File: config.mk
export PLATFORM = asap7
export DESIGN_NAME = fifo_packer_flat
export DESIGN_NICKNAME = d
export VERILOG_FILES = /design/src/rtl/fifo_packer_if.sv /design/src/rtl/fifo_packer.sv /design/src/flat_wrapper.sv
export SDC_FILE = /design/constraint.sdc
export NUM_CORES = 1
export LEC_CHECK = 0
export BUFFER_PORTS_ARGS = -buffer_cell BUFx2_ASAP7_75t_R
export CAP_MARGIN = 5
export CORE_ASPECT_RATIO = 1.75
export CORE_MARGIN = 0.5
export CORE_UTILIZATION = 50
export CORNER = BC
export DETAILED_ROUTE_END_ITERATION = 7
export PLACE_DENSITY = 0.73
export SETUP_SLACK_MARGIN = 50.0
export SYNTH_ARGS = -nofsm -noshare
export SYNTH_HDL_FRONTEND = slang
export SYNTH_SLANG_ARGS = --single-unit
File: constraint.sdc
# times in ps, capacitances in fF
create_clock -name clk -period 250 [get_ports clk]
set_clock_uncertainty 5 [all_clocks]
set_input_delay 0 -clock clk [delete_from_list [all_inputs] [get_ports clk]]
set_output_delay 0 -clock clk [all_outputs]
set_load 1 [all_outputs]
File: src/rtl/fifo_packer_if.sv
// Bundle between a fifo_flops read port, the packer and the wide-bus consumer.
// The master side is the packer; the slave side is the FIFO/consumer environment.
interface fifo_packer_if #(
  parameter int width = 16,
  parameter int ratio = 4
);
  logic                       pndng;
  logic [width-1:0]           fifo_dout;
  logic                       pop;
  logic                       flush;
  logic [width*ratio-1:0]     out_data;
  logic [$clog2(ratio):0]     out_cnt;
  logic                       out_valid;
  logic                       out_ready;

  modport master (
    input  pndng, fifo_dout, flush, out_ready,
    output pop, out_data, out_cnt, out_valid
  );

  modport slave (
    output pndng, fifo_dout, flush, out_ready,
    input  pop, out_data, out_cnt, out_valid
  );
endinterface

File: src/rtl/fifo_packer.sv
// Packs `ratio` consecutive FIFO words into one wide beat on a valid/ready port.
// A flush forces out a partially filled beat; unused lanes read zero.
module fifo_packer #(
  parameter int width = 16,
  parameter int ratio = 4
) (
  input  logic          clk,
  input  logic          rst,
  fifo_packer_if.master bus
);
  localparam int CW = $clog2(ratio) + 1;
  localparam int AW = width * ratio;

  typedef enum logic {FILL, HOLD} state_t;

  state_t        state;
  logic [CW-1:0] cnt;
  logic [AW-1:0] acc;
  logic          valid;
  logic          pop;
  logic [CW-1:0] cnt_inc;

  // Pop request and post-pop lane count; no pop while reset is asserted.
  always_comb begin
    pop     = 1'b0;
    if (rst) begin
      pop = (state == HOLD) ? (bus.out_ready & bus.pndng) : bus.pndng;
    end
    cnt_inc = cnt + CW'(pop);
  end

  assign bus.pop       = pop;
  assign bus.out_data  = acc;
  assign bus.out_cnt   = cnt;
  assign bus.out_valid = valid;

  // FILL collects words lane by lane; HOLD presents the beat until accepted.
  always_ff @(posedge clk) begin
    if (!rst) begin
      state <= FILL;
      cnt   <= '0;
      acc   <= '0;
      valid <= 1'b0;
    end else begin
      case (state)
        FILL: begin
          if (pop) begin
            for (int unsigned i = 0; i < unsigned'(ratio); i++) begin
              if (cnt == CW'(i)) acc[i*width +: width] <= bus.fifo_dout;
            end
            cnt <= cnt_inc;
          end
          if ((cnt_inc == CW'(ratio)) || (bus.flush && (cnt_inc != '0))) begin
            state <= HOLD;
            valid <= 1'b1;
          end
        end
        HOLD: begin
          // Handshake clears the beat; a same-cycle pop seeds lane 0 of the next one.
          if (bus.out_ready) begin
            state <= FILL;
            valid <= 1'b0;
            acc   <= pop ? AW'(bus.fifo_dout) : '0;
            cnt   <= pop ? CW'(1) : '0;
          end
        end
        default: state <= FILL;
      endcase
    end
  end
endmodule
File: src/flat_wrapper.sv
// flat-port wrapper written by rule: the top's interface ports become plain ports
module fifo_packer_flat 
#(
  parameter int width = 16,
  parameter int ratio = 4
)
  (clk, rst, bus_pndng, bus_fifo_dout, bus_flush, bus_out_ready, bus_pop, bus_out_data, bus_out_cnt, bus_out_valid);
  fifo_packer_if #(.width(width), .ratio(ratio)) bus_i ();
  input  logic clk;
  input  logic rst;
  input wire logic [$bits(bus_i.pndng)-1:0] bus_pndng;
  input wire logic [$bits(bus_i.fifo_dout)-1:0] bus_fifo_dout;
  input wire logic [$bits(bus_i.flush)-1:0] bus_flush;
  input wire logic [$bits(bus_i.out_ready)-1:0] bus_out_ready;
  output wire logic [$bits(bus_i.pop)-1:0] bus_pop;
  output wire logic [$bits(bus_i.out_data)-1:0] bus_out_data;
  output wire logic [$bits(bus_i.out_cnt)-1:0] bus_out_cnt;
  output wire logic [$bits(bus_i.out_valid)-1:0] bus_out_valid;
  assign bus_i.pndng = bus_pndng;
  assign bus_i.fifo_dout = bus_fifo_dout;
  assign bus_i.flush = bus_flush;
  assign bus_i.out_ready = bus_out_ready;
  assign bus_pop = bus_i.pop;
  assign bus_out_data = bus_i.out_data;
  assign bus_out_cnt = bus_i.out_cnt;
  assign bus_out_valid = bus_i.out_valid;
  fifo_packer #(.width(width), .ratio(ratio)) u_core (.clk(clk), .rst(rst), .bus(bus_i));
endmodule
File: asap7_excerpts/config.mk
# Some lines of asap7/config.mk
# A value set with ?= is a default, which the design's own settings replace.
export DONT_USE_CELLS          = *x1p*_ASAP7* *xp*_ASAP7*
export DONT_USE_CELLS          += SDF* ICG*
export IO_PLACER_H             ?= M4
export IO_PLACER_V             ?= M5
export PLACE_DENSITY ?= 0.60
export MIN_ROUTING_LAYER       ?= M2
export MIN_CLK_ROUTING_LAYER   ?= M4
export MAX_ROUTING_LAYER       ?= M7
File: asap7_excerpts/tech.lef
# Some lines of asap7/lef/asap7_tech_1x_201209.lef
LAYER M1
  TYPE ROUTING ;
  DIRECTION VERTICAL ;
  PITCH 0.036 ;
  WIDTH 0.018 ;
END M1
LAYER M2
  TYPE ROUTING ;
  DIRECTION HORIZONTAL ;
  WIDTH 0.018 ;
  PITCH 0.045 0.036 ;
END M2
LAYER M3
  TYPE ROUTING ;
  DIRECTION VERTICAL ;
  PITCH 0.036 ;
  WIDTH 0.018 ;
END M3
LAYER M4
  TYPE ROUTING ;
  DIRECTION HORIZONTAL ;
  PITCH 0.048 ;
  WIDTH 0.024 ;
END M4
LAYER M5
  TYPE ROUTING ;
  DIRECTION VERTICAL ;
  PITCH 0.048 ;
  WIDTH 0.024 ;
END M5
LAYER M6
  TYPE ROUTING ;
  DIRECTION HORIZONTAL ;
  PITCH 0.064 ;
  WIDTH 0.032 ;
END M6
LAYER M7
  TYPE ROUTING ;
  DIRECTION VERTICAL ;
  PITCH 0.064 ;
  WIDTH 0.032 ;
  TYPE ROUTING ;
  DIRECTION VERTICAL ;
END M7
# Some lines of asap7/lef/asap7sc7p5t_28_R_1x_220121a.lef
SITE asap7sc7p5t
  CLASS CORE ;
  SIZE 0.054 BY 0.270 ;
END asap7sc7p5t
File: asap7_excerpts/setRC.tcl
# Some lines of asap7/setRC.tcl
# Resistance in kohm and capacitance in fF, per um of wire. Final timing uses extracted values instead.
set_layer_rc -layer M2 -resistance 4.62311E-02 -capacitance 1.84542E-01
set_layer_rc -layer M3 -resistance 3.63251E-02 -capacitance 1.53955E-01
set_layer_rc -layer M4 -resistance 2.03083E-02 -capacitance 1.89434E-01
set_layer_rc -layer M5 -resistance 1.93005E-02 -capacitance 1.71593E-01
set_layer_rc -layer M6 -resistance 1.18619E-02 -capacitance 1.76146E-01
set_layer_rc -layer M7 -resistance 1.25311E-02 -capacitance 1.47030E-01
set_wire_rc -signal -resistance 3.23151E-02 -capacitance 1.73323E-01
set_wire_rc -clock -resistance 5.13971E-02 -capacitance 1.44549E-01
File: asap7_excerpts/cells.lib
/* Excerpt of the cell library that the flow read, with its values unchanged. Cells: for some kinds
   of gate, the type with the most total area after synthesis of the first run. Some cells of the
   worst setup path after synthesis of the first run are included. Delay tables are given for some
   arcs of that path, cut to the rows and columns near its slews and loads. Of an arc's conditions,
   only those that set its delay on the path are kept. Units and nominal conditions, the same in
   each file, are given once. Everything else is left out. */
/* asap7/lib/NLDM/asap7sc7p5t_AO_RVT_FF_nldm_211120.lib.gz */
library (asap7sc7p5t_AO_RVT_FF_nldm_211120) {
  delay_model : table_lookup;
  capacitive_load_unit (1,ff);
  leakage_power_unit : "1pW";
  time_unit : "1ps";
  voltage_unit : "1V";
  nom_temperature : 0;
  nom_voltage : 0.77;
  operating_conditions (PVT_0P77V_0C) {
    process : 1;
    temperature : 0;
    voltage : 0.77;
  }
  lu_table_template (delay_template_7x7_x1) {
    variable_1 : input_net_transition;
    variable_2 : total_output_net_capacitance;
  }
  cell (AO22x2_ASAP7_75t_R) {
    area : 0.1458;
    pin (Y) {
      direction : output;
      function : "(A1 * A2) + (B1 * B2)";
      max_capacitance : 92.16;
      timing () {
        related_pin : "B2";
        timing_sense : positive_unate;
        timing_type : combinational;
        when : "(!A1 * A2 * B1)";
        cell_rise (delay_template_7x7_x1) {
          index_1 ("5, 10");
          index_2 ("2.88, 5.76");
          values ( \
            "18.532, 23.0184", \
            "20.0284, 24.4828" \
          );
        }
      }
    }
    pin (A1) {
      direction : input;
      capacitance : 0.572704;
    }
    pin (A2) {
      direction : input;
      capacitance : 0.622443;
    }
    pin (B1) {
      direction : input;
      capacitance : 0.609381;
    }
    pin (B2) {
      direction : input;
      capacitance : 0.648766;
    }
  }
}
/* asap7/lib/NLDM/asap7sc7p5t_INVBUF_RVT_FF_nldm_220122.lib.gz */
library (asap7sc7p5t_INVBUF_RVT_FF_nldm_211120) {
  lu_table_template (delay_template_7x7_x1) {
    variable_1 : input_net_transition;
    variable_2 : total_output_net_capacitance;
  }
  cell (BUFx6f_ASAP7_75t_R) {
    area : 0.1458;
    pin (Y) {
      direction : output;
      function : "A";
      max_capacitance : 184.32;
      timing () {
        related_pin : "A";
        timing_sense : positive_unate;
        timing_type : combinational;
        cell_rise (delay_template_7x7_x1) {
          index_1 ("5, 10, 20, 40");
          index_2 ("5.76, 11.52");
          values ( \
            "12.8783, 15.8158", \
            "14.4453, 17.3573", \
            "17.0001, 19.9247", \
            "20.5212, 23.5191" \
          );
        }
      }
    }
    pin (A) {
      direction : input;
      capacitance : 1.33316;
    }
  }
  cell (INVx1_ASAP7_75t_R) {
    area : 0.04374;
    leakage_power () {
      value : 32.6162;
    }
    pin (Y) {
      direction : output;
      function : "!A";
      max_capacitance : 46.08;
    }
    pin (A) {
      direction : input;
      capacitance : 0.683716;
    }
  }
}
/* asap7/lib/NLDM/asap7sc7p5t_OA_RVT_FF_nldm_211120.lib.gz */
library (asap7sc7p5t_OA_RVT_FF_nldm_211120) {
  lu_table_template (delay_template_7x7_x1) {
    variable_1 : input_net_transition;
    variable_2 : total_output_net_capacitance;
  }
  cell (OA211x2_ASAP7_75t_R) {
    area : 0.11664;
    leakage_power () {
      value : 109.87;
    }
    pin (Y) {
      direction : output;
      function : "(A1 * B * C) + (A2 * B * C)";
      max_capacitance : 92.16;
    }
    pin (A1) {
      direction : input;
      capacitance : 0.541166;
    }
    pin (A2) {
      direction : input;
      capacitance : 0.570419;
    }
    pin (B) {
      direction : input;
      capacitance : 0.437017;
    }
    pin (C) {
      direction : input;
      capacitance : 0.447261;
    }
  }
  cell (OA21x2_ASAP7_75t_R) {
    area : 0.10206;
    pin (Y) {
      direction : output;
      function : "(A1 * B) + (A2 * B)";
      max_capacitance : 92.16;
      timing () {
        related_pin : "A2";
        timing_sense : positive_unate;
        timing_type : combinational;
        cell_rise (delay_template_7x7_x1) {
          index_1 ("5, 10, 20, 40");
          index_2 ("1.44, 2.88, 5.76");
          values ( \
            "15.2143, 17.7537, 22.1247", \
            "16.5926, 19.1316, 23.4977", \
            "19.3188, 21.8512, 26.2193", \
            "23.0486, 25.6471, 30.0836" \
          );
        }
      }
    }
    pin (A1) {
      direction : input;
      capacitance : 0.618357;
    }
    pin (A2) {
      direction : input;
      capacitance : 0.64849;
    }
    pin (B) {
      direction : input;
      capacitance : 0.636321;
    }
  }
}
/* asap7/lib/NLDM/asap7sc7p5t_SIMPLE_RVT_FF_nldm_211120.lib.gz */
library (asap7sc7p5t_SIMPLE_RVT_FF_nldm_250407) {
  lu_table_template (delay_template_7x7) {
    variable_1 : input_net_transition;
    variable_2 : total_output_net_capacitance;
  }
  cell (AND2x4_ASAP7_75t_R) {
    area : 0.1458;
    pin (Y) {
      direction : output;
      function : "(A * B)";
      max_capacitance : 184.32;
      timing () {
        related_pin : "A";
        timing_sense : positive_unate;
        timing_type : combinational;
        cell_rise (delay_template_7x7) {
          index_1 ("5, 10, 20");
          index_2 ("2.88, 5.76");
          values ( \
            "14.1591, 16.6576", \
            "15.1338, 17.6328", \
            "16.8354, 19.3491" \
          );
        }
      }
    }
    pin (A) {
      direction : input;
      capacitance : 1.12829;
    }
    pin (B) {
      direction : input;
      capacitance : 1.0873;
    }
  }
  cell (OR3x1_ASAP7_75t_R) {
    area : 0.08748;
    cell_leakage_power : 72.8067;
    leakage_power () {
      value : 72.8067;
    }
    pin (Y) {
      direction : output;
      function : "(A) + (B) + (C)";
      max_capacitance : 46.08;
    }
    pin (A) {
      direction : input;
      capacitance : 0.653695;
    }
    pin (B) {
      direction : input;
      capacitance : 0.613187;
    }
    pin (C) {
      direction : input;
      capacitance : 0.646268;
    }
  }
}
/* asap7/lib/NLDM/asap7sc7p5t_SEQ_RVT_FF_nldm_220123.lib */
library (asap7sc7p5t_SEQ_RVT_FF_nldm_220123) {
  lu_table_template (delay_template_7x7) {
    variable_1 : input_net_transition;
    variable_2 : total_output_net_capacitance;
  }
  cell (DFFHQNx1_ASAP7_75t_R) {
    area : 0.2916;
    leakage_power () {
      value : 150.698;
    }
    pin (QN) {
      direction : output;
      function : "IQN";
      max_capacitance : 46.08;
      timing () {
        related_pin : "CLK";
        timing_sense : non_unate;
        timing_type : rising_edge;
        cell_rise (delay_template_7x7) {
          index_1 ("5, 10, 20");
          index_2 ("0.72, 1.44");
          values ( \
            "33.7549, 37.0862", \
            "35.3278, 38.6193", \
            "37.8917, 41.225" \
          );
        }
      }
    }
    pin (CLK) {
      direction : input;
      capacitance : 0.52201;
    }
    pin (D) {
      direction : input;
      capacitance : 0.62135;
    }
    ff (IQN,IQNN) {
      clocked_on : "CLK";
      next_state : "!D";
    }
  }
}
# == The excerpt's cells in the synthesized netlist of the first run ==
# synth_cell_usage
lib_cell,count,area_um2
DFFHQNx1,69,20.120
OA211x2,50,5.832
OR3x1,35,3.062
INVx1,68,2.974
OA21x2,18,1.837
BUFx6f,4,0.583
AND2x4,1,0.146
AO22x2,1,0.146
other types (21),129,12.685
all cells,375,47.385

# == Cell delays on the worst setup path before layout of the first run ==
# No wires, ideal clock.
# synth_launch
kind,register -> register
launch_clk_at_ps,0.0
# synth_path_arcs
lib_cell,pins,edge_in_out,input_slew_ps,load_cap_fF,cell_delay_ps
DFFHQNx1,CLK -> QN,rise -> rise,0.0,1.33,35.1
BUFx6f,A -> Y,rise -> rise,16.7,8.87,17.7
AND2x4,A -> Y,rise -> rise,12.4,1.88,14.7
AO22x2,B2 -> Y,rise -> rise,7.0,2.93,19.2
BUFx3,A -> Y,rise -> rise,13.5,6.99,19.7
BUFx6f,A -> Y,rise -> rise,17.1,9.80,18.3
AND4x1,B -> Y,rise -> rise,13.4,0.65,21.6
OA21x2,A2 -> Y,rise -> rise,10.3,0.62,15.2
# synth_capture
arrival_time_ps,161.6
required_time_ps,229.9
slack_ps,68.4

==> metrics.txt, run 1 <==
Initial Util 51.2%; final setup vio count 0; crit end category flop; Final min period 196 ps; # DRC 0; drt first pass iters 4; gr ovfl total 0; P per Cell Area between 15000 and 20000 nW/um^2; Via Count 3923; area delta synth->final 30.0%; final hold violations 0; Seq/Total Area, Yosys 42.5%; H-tree Lvls 3; leakage power between 30 and 40 nW; Die Width 8.36 um; Vias/cell 6.41; Setup TNS Final 0 ps; FF+latch area 20.1 sq um; Avg WL per Cell approximately 1.8 um; CTS tree done; hpwl dp 723 um; max layer used M5; CTS root buf BUFx4; CTS buffer count 9; Die Height 13.9 um; Post-Syn Instances 375; DR iter-0 viols 81; final WL 1.10 mm; first-pass GRT wire length 1.70 mm; max_slew headroom 72.0%; Worst-Margin Slew 89.7 ps; CP required 284 ps; max_cap viols 0; Most used DFF post-synth DFFHQNx1; Netlist cell types 29; cell area after synthesis 47.4 sq um; YS warnings 1; Synthesized Nets 396; status complete, no violations; Hold WC Path Type in2reg; Max stage delay on crit path 52 ps; aggregate global-route resource usage 11.7%; number of global-route vias before repair about 3600; Tcrit/Tclk final between 70% and 80%; Antenna Cells 0; M4 wire length 83 um; fin util 66.6%; Post-synth ARST share 0%; most common cell after layout, fill and taps aside BUFx2; VDD IR max 4440 uV; number of nets in the layout 534; multi-input logic area approximately 21 sq um; number of clock sinks 69; average size of a mapped cell around 0.13 sq um; IO buf count 89; Worst EP arrival around 230 ps; fill count 468; count of pins over their slew limit 0; DRT antenna net count 0; M2 WL 376 um; crit-path max FO 32; critical path launch point type flop; CP cell instances BUFx3 > OAI21x1 > BUFx4 > AND4x1 > OA21x2; FP Rows 47; Skew-Pair Late Insertion Delay 47 ps; Die ar. 116 sq um; io pins 90; share of layout cells above drive strength 1 53.7%; Worst-path clk slew 17 ps; CP max stage cell DFFHQNx2; fmax slightly above 5000 MHz; routability cong. 0.532; FF+latch count, synth 69; maximum clock insertion buffer count 2; CP Class reg2reg; M3 routed WL 596 um; pin count of the biggest net entering global routing 55; unrepaired setup endpoints after global routing no; commonest cells after routing, fill and taps aside BUFx2, INVx1, DFFHQNx1; Core Box Area slightly above 90 sq um
[final timing paths]
path	depth (start not counted)	from	to	slack, ps
min	6	bus_out_ready	u_core.state$_SDFF_PN0_	6
max reg2reg	5	u_core.state$_SDFF_PN0_	u_core.bus.out_data[15]$_SDFFE_PN0P_	54
max	5	u_core.state$_SDFF_PN0_	u_core.bus.out_data[15]$_SDFFE_PN0P_	54
min reg2reg	2	u_core.bus.out_data[1]$_SDFFE_PN0P_	u_core.bus.out_data[1]$_SDFFE_PN0P_	45
[worst max-delay path: cells and delay by family, from the launching register on]
kind,cells,cell delay [ps]
compound gates,2,24
buf+inv,2,65
flops,1,52
simple gates,1,28
[per-layer routing]
layer / GRT usage (%) / vias to the layer above
M5: 3.84 / 0
M3: 25.0 / 229
M6: 0 / 0
M7: 0 / -
M4: 2.82 / 59
M1: - / 1547
M2: 25.3 / 2088
[registers in the layout, summed over array words and instances (netlist names)]
signal                flops
u_core.state              1
u_core.bus.out_data      64
u_core.bus.out_valid      1
u_core.bus.out_cnt        3
[per-stage QoR]
step           area, sq um  instances  power (W)  setup slack, ps  hold slack (ps)
5_1_grt               61.6        612    0.00118             50.5             5.32
4_1_cts               61.6        612    0.00116             54.4             3.57
3_3_place_gp          54.2        530   0.000748             35.1             22.9
6_report              61.6        612    0.00116             54.1             5.86
3_5_place_dp          54.2        530   0.000750             30.8             22.7
2_1_floorplan         47.4        375   0.000705             68.4             9.20
[Yosys cell counts, drive strengths merged (2+ instances only)]
library cell | n | share of area (%)
INV | 72 | 6.8
DFFHQN | 69 | 42
AND2 | 18 | 3.4
OAI21 | 4 | 0.98
NOR2 | 4 | 0.98
AOI21 | 17 | 4.2
AO21 | 20 | 3.7
AND4 | 18 | 3.9
BUF | 34 | 6.2
OA21 | 18 | 3.9
OR4 | 2 | 0.43
OR3 | 35 | 6.5
OA211 | 50 | 12
NAND2 | 5 | 0.92
[report_power, final]
part | internal, W | total [W] | leakage (nW) | switching, W
Combinational | 0.000134 | 0.000280 | 26.4 | 0.000146
Clock | 0.000234 | 0.000393 | 2.06 | 0.000159
Sequential | 0.000468 | 0.000485 | 11.4 | 0.0000171
[cell type report]
type,instances,share of cell area [%]
repair buffers,161,19.4
inverters,72,5.23
clock inverters,3,0.355
well taps,94,4.45
multi-input cells,200,34.3
clock buffers,13,3.48
flip-flops and latches,69,32.7
[cells by family after synthesis]
group	Yosys count	synth area share, %
AO/OA/AOI/OAI	115	27.4
buffers and inverters	106	13.0
AND/OR/NAND/NOR	84	16.7
flip-flops	69	42.5
XOR/XNOR	1	0.338
[what timing repair did]
action / in CTS / in global routing
resized for setup: 2 / 2
hold buffers: 61 / 0
endpoints found under the setup margin: 64 / 32
pin swaps: 1 / 1
cloned: 0 / 0
setup buffers: 5 / 0
endpoints found under the hold margin: 37 / 0
Note: power is estimated with default switching activity, not from simulation.
==> run 2, diff against run 1 <==
--- a/config.mk
+++ b/config.mk
@@ -9,10 +9,10 @@
 export CAP_MARGIN = 5
 export CORE_ASPECT_RATIO = 1.75
 export CORE_MARGIN = 0.5
-export CORE_UTILIZATION = 50
+export CORE_UTILIZATION = 49
 export CORNER = BC
 export DETAILED_ROUTE_END_ITERATION = 7
-export PLACE_DENSITY = 0.73
+export PLACE_DENSITY = 0.75
 export SETUP_SLACK_MARGIN = 50.0
 export SYNTH_ARGS = -nofsm -noshare
 export SYNTH_HDL_FRONTEND = slang
==> constraint.sdc (replaced) <==
# times in ps, capacitances in fF
create_clock -name clk -period 175 [get_ports clk]
set_clock_uncertainty 5 [all_clocks]
set_input_delay 0 -clock clk [delete_from_list [all_inputs] [get_ports clk]]
set_output_delay 0 -clock clk [all_outputs]
set_load 1 [all_outputs]
==> run 2 against run 1 <==
  * The run now ends with negative setup slack unresolved
  * Sequential power rose by 43%
  * Clock power up 12%
  * Wire length down 0.73%
  * Utilization up 2.6 points
  * Combinational power grew 76%
  * Flip-flop and latch count stayed put
  * Via count increased by 5.0%
  * Critical path depth did not move
  * Final area increased by 6.9%
  * Critical path type unchanged
  * Highest routed layer unchanged
==> metrics.txt, run 2 (synthesis gave the netlist of run 1 again) <==
M3 routed WL 608 um (was 596 um); Vias/cell 6.38 (was 6.41); Setup TNS Final -19.2 ps (was 0 ps); Skew-Pair Late Insertion Delay 45 ps (was 47 ps); number of global-route vias before repair 3804 (was 3615); area delta synth->final 38.9% (was 30.0%); multi-input logic area 21.4 sq um (was 21.1 sq um); M3 Usage GRT 25.2% (was 25.0%); Die Width 8.43 um (was 8.36 um); count of pins over their slew limit 0 (unchanged); Tcrit/Tclk final 103% (was 78.4%); first-pass GRT wire length 1.67 mm (was 1.70 mm); # DRC 0 (unchanged); Via Count 4120 (was 3923); max_cap viols 0 (unchanged); max_slew headroom 76.3% (was 72.0%); CP required 208 ps (was 284 ps); final setup vio count 15 (was 0); GR Util M4 2.46% (was 2.82%); M2 WL 354 um (was 376 um); FF+latch area 20.2 sq um (was 20.1 sq um); commonest cells after routing, fill and taps aside BUFx2, INVx1, DFFHQNx1 (unchanged); switch share 27.9% (was 27.8%); Initial Util 49.8% (was 51.2%); maximum clock insertion buffer count 2 (unchanged); number of nets in the layout 568 (was 534); Worst-path clk slew 16 ps (was 17 ps); fmax 5560 MHz (was 5100 MHz); status complete, but fails checks (was complete, no violations); critical path launch point type flop (unchanged); leakage power 45.0 nW (was 39.9 nW); DR iter-0 viols 113 (was 81); switching power 0.000453 W (was 0.000322 W); Worst-Margin Slew 75.8 ps (was 89.7 ps); violated checks negative setup slack; Die ar. 118 sq um (was 116 sq um); crit end category flop (unchanged); FP Rows 48 (was 47); final WL 1.09 mm (was 1.10 mm); Comb pwr share 30.3% (was 24.2%); Die Height 14.0 um (was 13.9 um); Final min period 180 ps (was 196 ps); most common cell after layout, fill and taps aside BUFx2 (unchanged); cell internal pwr 0.00117 W (was 0.000836 W); CTS buffer count 9 (unchanged); M2 usage 22.0% (was 25.3%); H-tree Lvls 3 (unchanged); number of clock sinks 69 (unchanged); crit-path max FO 8 (was 32); CP Class reg2reg (unchanged); final hold violations 0 (unchanged); share of layout cells above drive strength 1 56.7% (was 53.7%); R2R depth 5 (unchanged); Hold WC Path Type in2reg (unchanged); io pins 90 (unchanged); Hold Path Stages 5 (was 6); clock power share 27.0% (was 33.9%); drt first pass iters 3 (was 4); Sequential Power Share 42.6% (was 41.9%); unrepaired setup endpoints after global routing yes (was no); routability cong. 0.546 (was 0.532); worst slack, placed -23.8 ps (was 30.8 ps); M4 wire length 80 um (was 83 um); gr busiest metal M3 (was M2); Worst EP arrival 213 ps (was 230 ps); aggregate global-route resource usage 11.2% (was 11.7%); DRT antenna net count 0 (unchanged); P per Cell Area 24700 nW/um^2 (was 18800 nW/um^2); max reg flops 64 (unchanged); Avg WL per Cell 1.68 um (was 1.79 um); pin count of the biggest net entering global routing 47 (was 55); fill count 462 (was 468); gr ovfl total 0 (unchanged); CTS root buf BUFx4 (unchanged); Core Box Area 95.2 sq um (was 92.5 sq um); CTS tree done (unchanged); PnR worst setup slack -4.88 ps (was 54.1 ps); VDD IR max 7600 uV (was 4440 uV); hpwl dp 730 um (was 723 um); Antenna Cells 0 (unchanged); IO buf count 89 (unchanged)
-- run 2: cell count changes in the layout (fill, tap and decap cells not counted), sizes merged --
cell,delta
NOR2,+2
INV,-3
BUF,+33
-- run 2: layer usage --
metal  vias to the layer above  part of all wire [%]
M6                           0                     0
M7                           -                     0
M1                        1615                     -
M3                         264                    56
M5                           0                   3.9
M4                          66                   7.4
M2                        2175                    33
-- run 2: area by class of cell --
cell class	count	share of cell area, %
multi-input combinational	202	32.6
tap	96	4.25
timing repair buffer	193	25.0
inverter	72	4.92
clock buffer	14	2.64
sequential	69	30.7
-- run 2: path summary, 6_finish.rpt --
path	startpoint	to	slack [ps]
worst min register to register	u_core.bus.out_valid$_SDFFE_PN0P_	u_core.bus.out_valid$_SDFFE_PN0P_	42
worst min-delay path	bus_pndng	u_core.bus.out_cnt[1]$_SDFFE_PN0P_	6
worst max register to register	u_core.state$_SDFF_PN0_	u_core.bus.out_data[15]$_SDFFE_PN0P_	-5
worst max-delay path	u_core.state$_SDFF_PN0_	u_core.bus.out_data[15]$_SDFFE_PN0P_	-5
-- run 2: critical path, stage by stage (launching register included) --
cell and delay (ps):
DFFHQNx2 52, AND2x4 19, AO22x2 29, BUFx4f 24, AND4x1 25, OA21x2 17
-- run 2: repair_timing --
item / in CTS / in global routing
endpoints found under the hold margin: 37 / 1
hold buffers: 52 / 1
pin swaps: 11 / 29
endpoints found under the setup margin: 73 / 73
gates resized for setup: 14 / 25
gates cloned: 5 / 3
setup buffers: 12 / 5
-- run 2: per-stage QoR --
| stage | instances | utilization (%) | power, W | hold WS [ps] | cell area [sq um] |
|---|---|---|---|---|---|
| floorplan | 375 | - | 0.00101 | 9.20 | 47.7 |
| global placement | 554 | 59.5 | 0.00110 | 22.8 | 56.6 |
| finish | 646 | 69.1 | 0.00162 | 5.93 | 65.8 |
| global route | 646 | 69.1 | 0.00166 | 4.34 | 65.8 |
| detailed placement | 554 | 59.5 | 0.00111 | 23.4 | 56.6 |
| CTS | 637 | 67.4 | 0.00159 | 0.0324 | 64.2 |
-- run 2: power groups by stage --
stage	clock network, W	logic (W)	registers, W
after floorplan	0	0.000308	0.000707
after global placement	0	0.000393	0.000712
after detailed placement	0	0.000396	0.000713
after CTS	0.000441	0.000460	0.000693
after global routing	0.000461	0.000509	0.000694
final	0.000439	0.000492	0.000693
==> run 3, diff against run 2 <==
--- a/config.mk
+++ b/config.mk
@@ -13,6 +13,7 @@
 export CORNER = BC
 export DETAILED_ROUTE_END_ITERATION = 7
 export PLACE_DENSITY = 0.75
+export REMOVE_ABC_BUFFERS = 1
 export SETUP_SLACK_MARGIN = 50.0
 export SYNTH_ARGS = -nofsm -noshare
 export SYNTH_HDL_FRONTEND = slang
==> run 3 against run 2 <==
  * The flow still finishes with violations (negative setup slack)
  * Flip-flop and latch count is the same
  * Sequential share of layout area grew 0.38 points
  * Maximum frequency grew 1.8%
  * Sequential power is essentially flat
  * Critical path type unchanged
  * Critical endpoint is now u_core.bus.out_data[3]$_SDFFE_PN0P_
  * Largest power group unchanged
  * Highest routed layer unchanged
==> metrics.txt, run 3 (synthesis gave the netlist of run 1 again) <==
status complete, but fails checks (unchanged); switching power 0.000461 W (was 0.000453 W); max_cap viols 0 (unchanged); Die Height 14.0 um (unchanged); gr ovfl total 0 (unchanged); fin util 68.3% (was 69.1%); CTS buffer count 9 (unchanged); maximum clock insertion buffer count 2 (unchanged); crit end category flop (unchanged); H-tree Lvls 3 (unchanged); most common cell after layout, fill and taps aside BUFx2 (unchanged); DR iter-0 viols 98 (was 113); Die Width 8.43 um (unchanged); multi-input logic area 21.4 sq um (about the same); Setup TNS Final -2.53 ps (was -19.2 ps); FF+latch area 20.2 sq um (about the same); share of layout cells above drive strength 1 56.1% (was 56.7%); fmax 5660 MHz (was 5560 MHz); violated checks negative setup slack (unchanged); number of clock sinks 69 (unchanged); number of global-route vias before repair 3864 (was 3804); drt first pass iters 4 (was 3); Tcrit/Tclk final 101% (was 103%); Via Count 4160 (was 4120); CP required 209 ps (was 208 ps); Post-Place Cells 554 (unchanged); P per Cell Area 24000 nW/um^2 (was 24700 nW/um^2); Avg WL per Cell 1.81 um (was 1.68 um); PnR worst setup slack -1.68 ps (was -4.88 ps); Hold WC Path Type in2reg (unchanged); CTS root buf BUFx4 (unchanged); fill count 499 (was 462); Skew-Pair Late Insertion Delay 46 ps (was 45 ps); routability cong. 0.518 (was 0.546); M3 routed WL 653 um (was 608 um); final WL 1.17 mm (was 1.09 mm); # DRC 0 (unchanged); io pins 90 (unchanged); M4 wire length 98 um (was 80 um); Final min period 177 ps (was 180 ps); Sequential Power Share 44.3% (was 42.6%); area delta synth->final 37.1% (was 38.9%); hpwl dp 744 um (was 730 um); final hold violations 0 (unchanged); Worst-path clk slew 16 ps (about the same); Initial Util 49.8% (unchanged); CP cell instances INVx2 > AO22x2 > BUFx3 > AND4x1 > OA21x2 (was AND2x4 > AO22x2 > BUFx4f > AND4x1 > OA21x2); leakage power 43.9 nW (was 45.0 nW); VDD IR max 5460 uV (was 7600 uV); final setup vio count 3 (was 15); IO buf count 89 (unchanged); FP Rows 48 (unchanged); unrepaired setup endpoints after global routing yes (unchanged); worst slack, placed -16.0 ps (was -23.8 ps); Vias/cell 6.47 (was 6.38); Antenna Cells 0 (unchanged); max reg flops 64 (unchanged); DRT antenna net count 0 (unchanged); Comb pwr share 31.4% (was 30.3%); pin count of the biggest net entering global routing 70 (was 47); Worst EP arrival 211 ps (was 213 ps); CP max stage cell DFFHQNx2 (unchanged); M2 WL 364 um (was 354 um); CTS tree done (unchanged); final non-filler cell total 643 (was 646); Die ar. 118 sq um (unchanged); crit-path max FO 10 (was 8); critical path launch point type flop (unchanged); first-pass GRT wire length 1.80 mm (was 1.67 mm); count of pins over their slew limit 0 (unchanged); aggregate global-route resource usage 12.3% (was 11.2%); cell internal pwr 0.00110 W (was 0.00117 W); number of nets in the layout 564 (was 568); commonest cells after routing, fill and taps aside BUFx2, INVx1, DFFHQNx1 (unchanged); Worst-Margin Slew 107 ps (was 75.8 ps); largest delay contributor family on the critical path flip-flops (unchanged); CP Class reg2reg (unchanged); Max stage delay on crit path 51 ps (was 52 ps); Buf/Inv on CP 2 (was 1); switch share 29.6% (was 27.9%); max_slew headroom 66.5% (was 76.3%); clock power share 24.3% (was 27.0%); Core Box Area 95.2 sq um (unchanged)
run 3: repair_timing:
action                                  in CTS  in global routing
setup buffers                                7                  6
endpoints found under the setup margin      73                 73
hold endpoints to repair                    37                  0
resized for setup                           16                 12
gates cloned                                 7                  1
pin swaps                                   11                  7
hold buffers                                53                  0
run 3: path summary, 6_finish.rpt:
check,start,to,slack [ps],cells past startpoint
max,u_core.state$_SDFF_PN0_,u_core.bus.out_data[3]$_SDFFE_PN0P_,-2,5
min,bus_flush,u_core.bus.out_valid$_SDFFE_PN0P_,2,5
max reg2reg,u_core.state$_SDFF_PN0_,u_core.bus.out_data[3]$_SDFFE_PN0P_,-2,5
min reg2reg,u_core.bus.out_valid$_SDFFE_PN0P_,u_core.bus.out_valid$_SDFFE_PN0P_,43,2
run 3: area by class of cell:
cell class                      instances  share of cell area, %
Clock buffer                           14                   2.11
Tap cell                               96                   4.31
Timing Repair Buffer                  189                   24.6
Clock inverter                          1                  0.112
Multi-Input combinational cell        202                   32.9
Sequential cell                        69                   31.0
Inverter                               72                   4.96
run 3: layer usage:
| layer | global-route usage, % | vias up | part of all wire (%) |
|---|---|---|---|
| M2 | 23.7 | 2165 | 31 |
| M1 | - | 1608 | - |
| M3 | 28.1 | 311 | 56 |
| M5 | 4.31 | 0 | 4.3 |
| M4 | 3.23 | 76 | 8.4 |
| M7 | 0 | - | 0 |
| M6 | 0 | 0 | 0 |
run 3: per-stage QoR:
stage / total power [W] / hold slack [ps] / area (sq um)
after floorplan: 0.000962 / -4.77 / 44.4
after global routing: 0.00159 / 1.23 / 65.0
after global placement: 0.00111 / 22.7 / 56.9
final: 0.00156 / 1.50 / 65.0
after CTS: 0.00155 / 0.457 / 64.0
after detailed placement: 0.00112 / 22.5 / 56.9
run 3: power groups by stage:
stage               sequential, W  combinational (W)  clock, W
finish                   0.000691           0.000489  0.000379
global route             0.000693           0.000505  0.000395
CTS                      0.000692           0.000474  0.000380
detailed placement       0.000713           0.000407         0
global placement         0.000712           0.000403         0
floorplan                0.000717           0.000245         0
run 3: worst reg2reg max path, delay by kind of cell (launching register included):
family / cells / stage delay [ps]
DFF: 1 / 51
and+or+nand+nor: 1 / 27
AOI/OAI and AO/OA: 2 / 45
buffers and inverters: 2 / 41
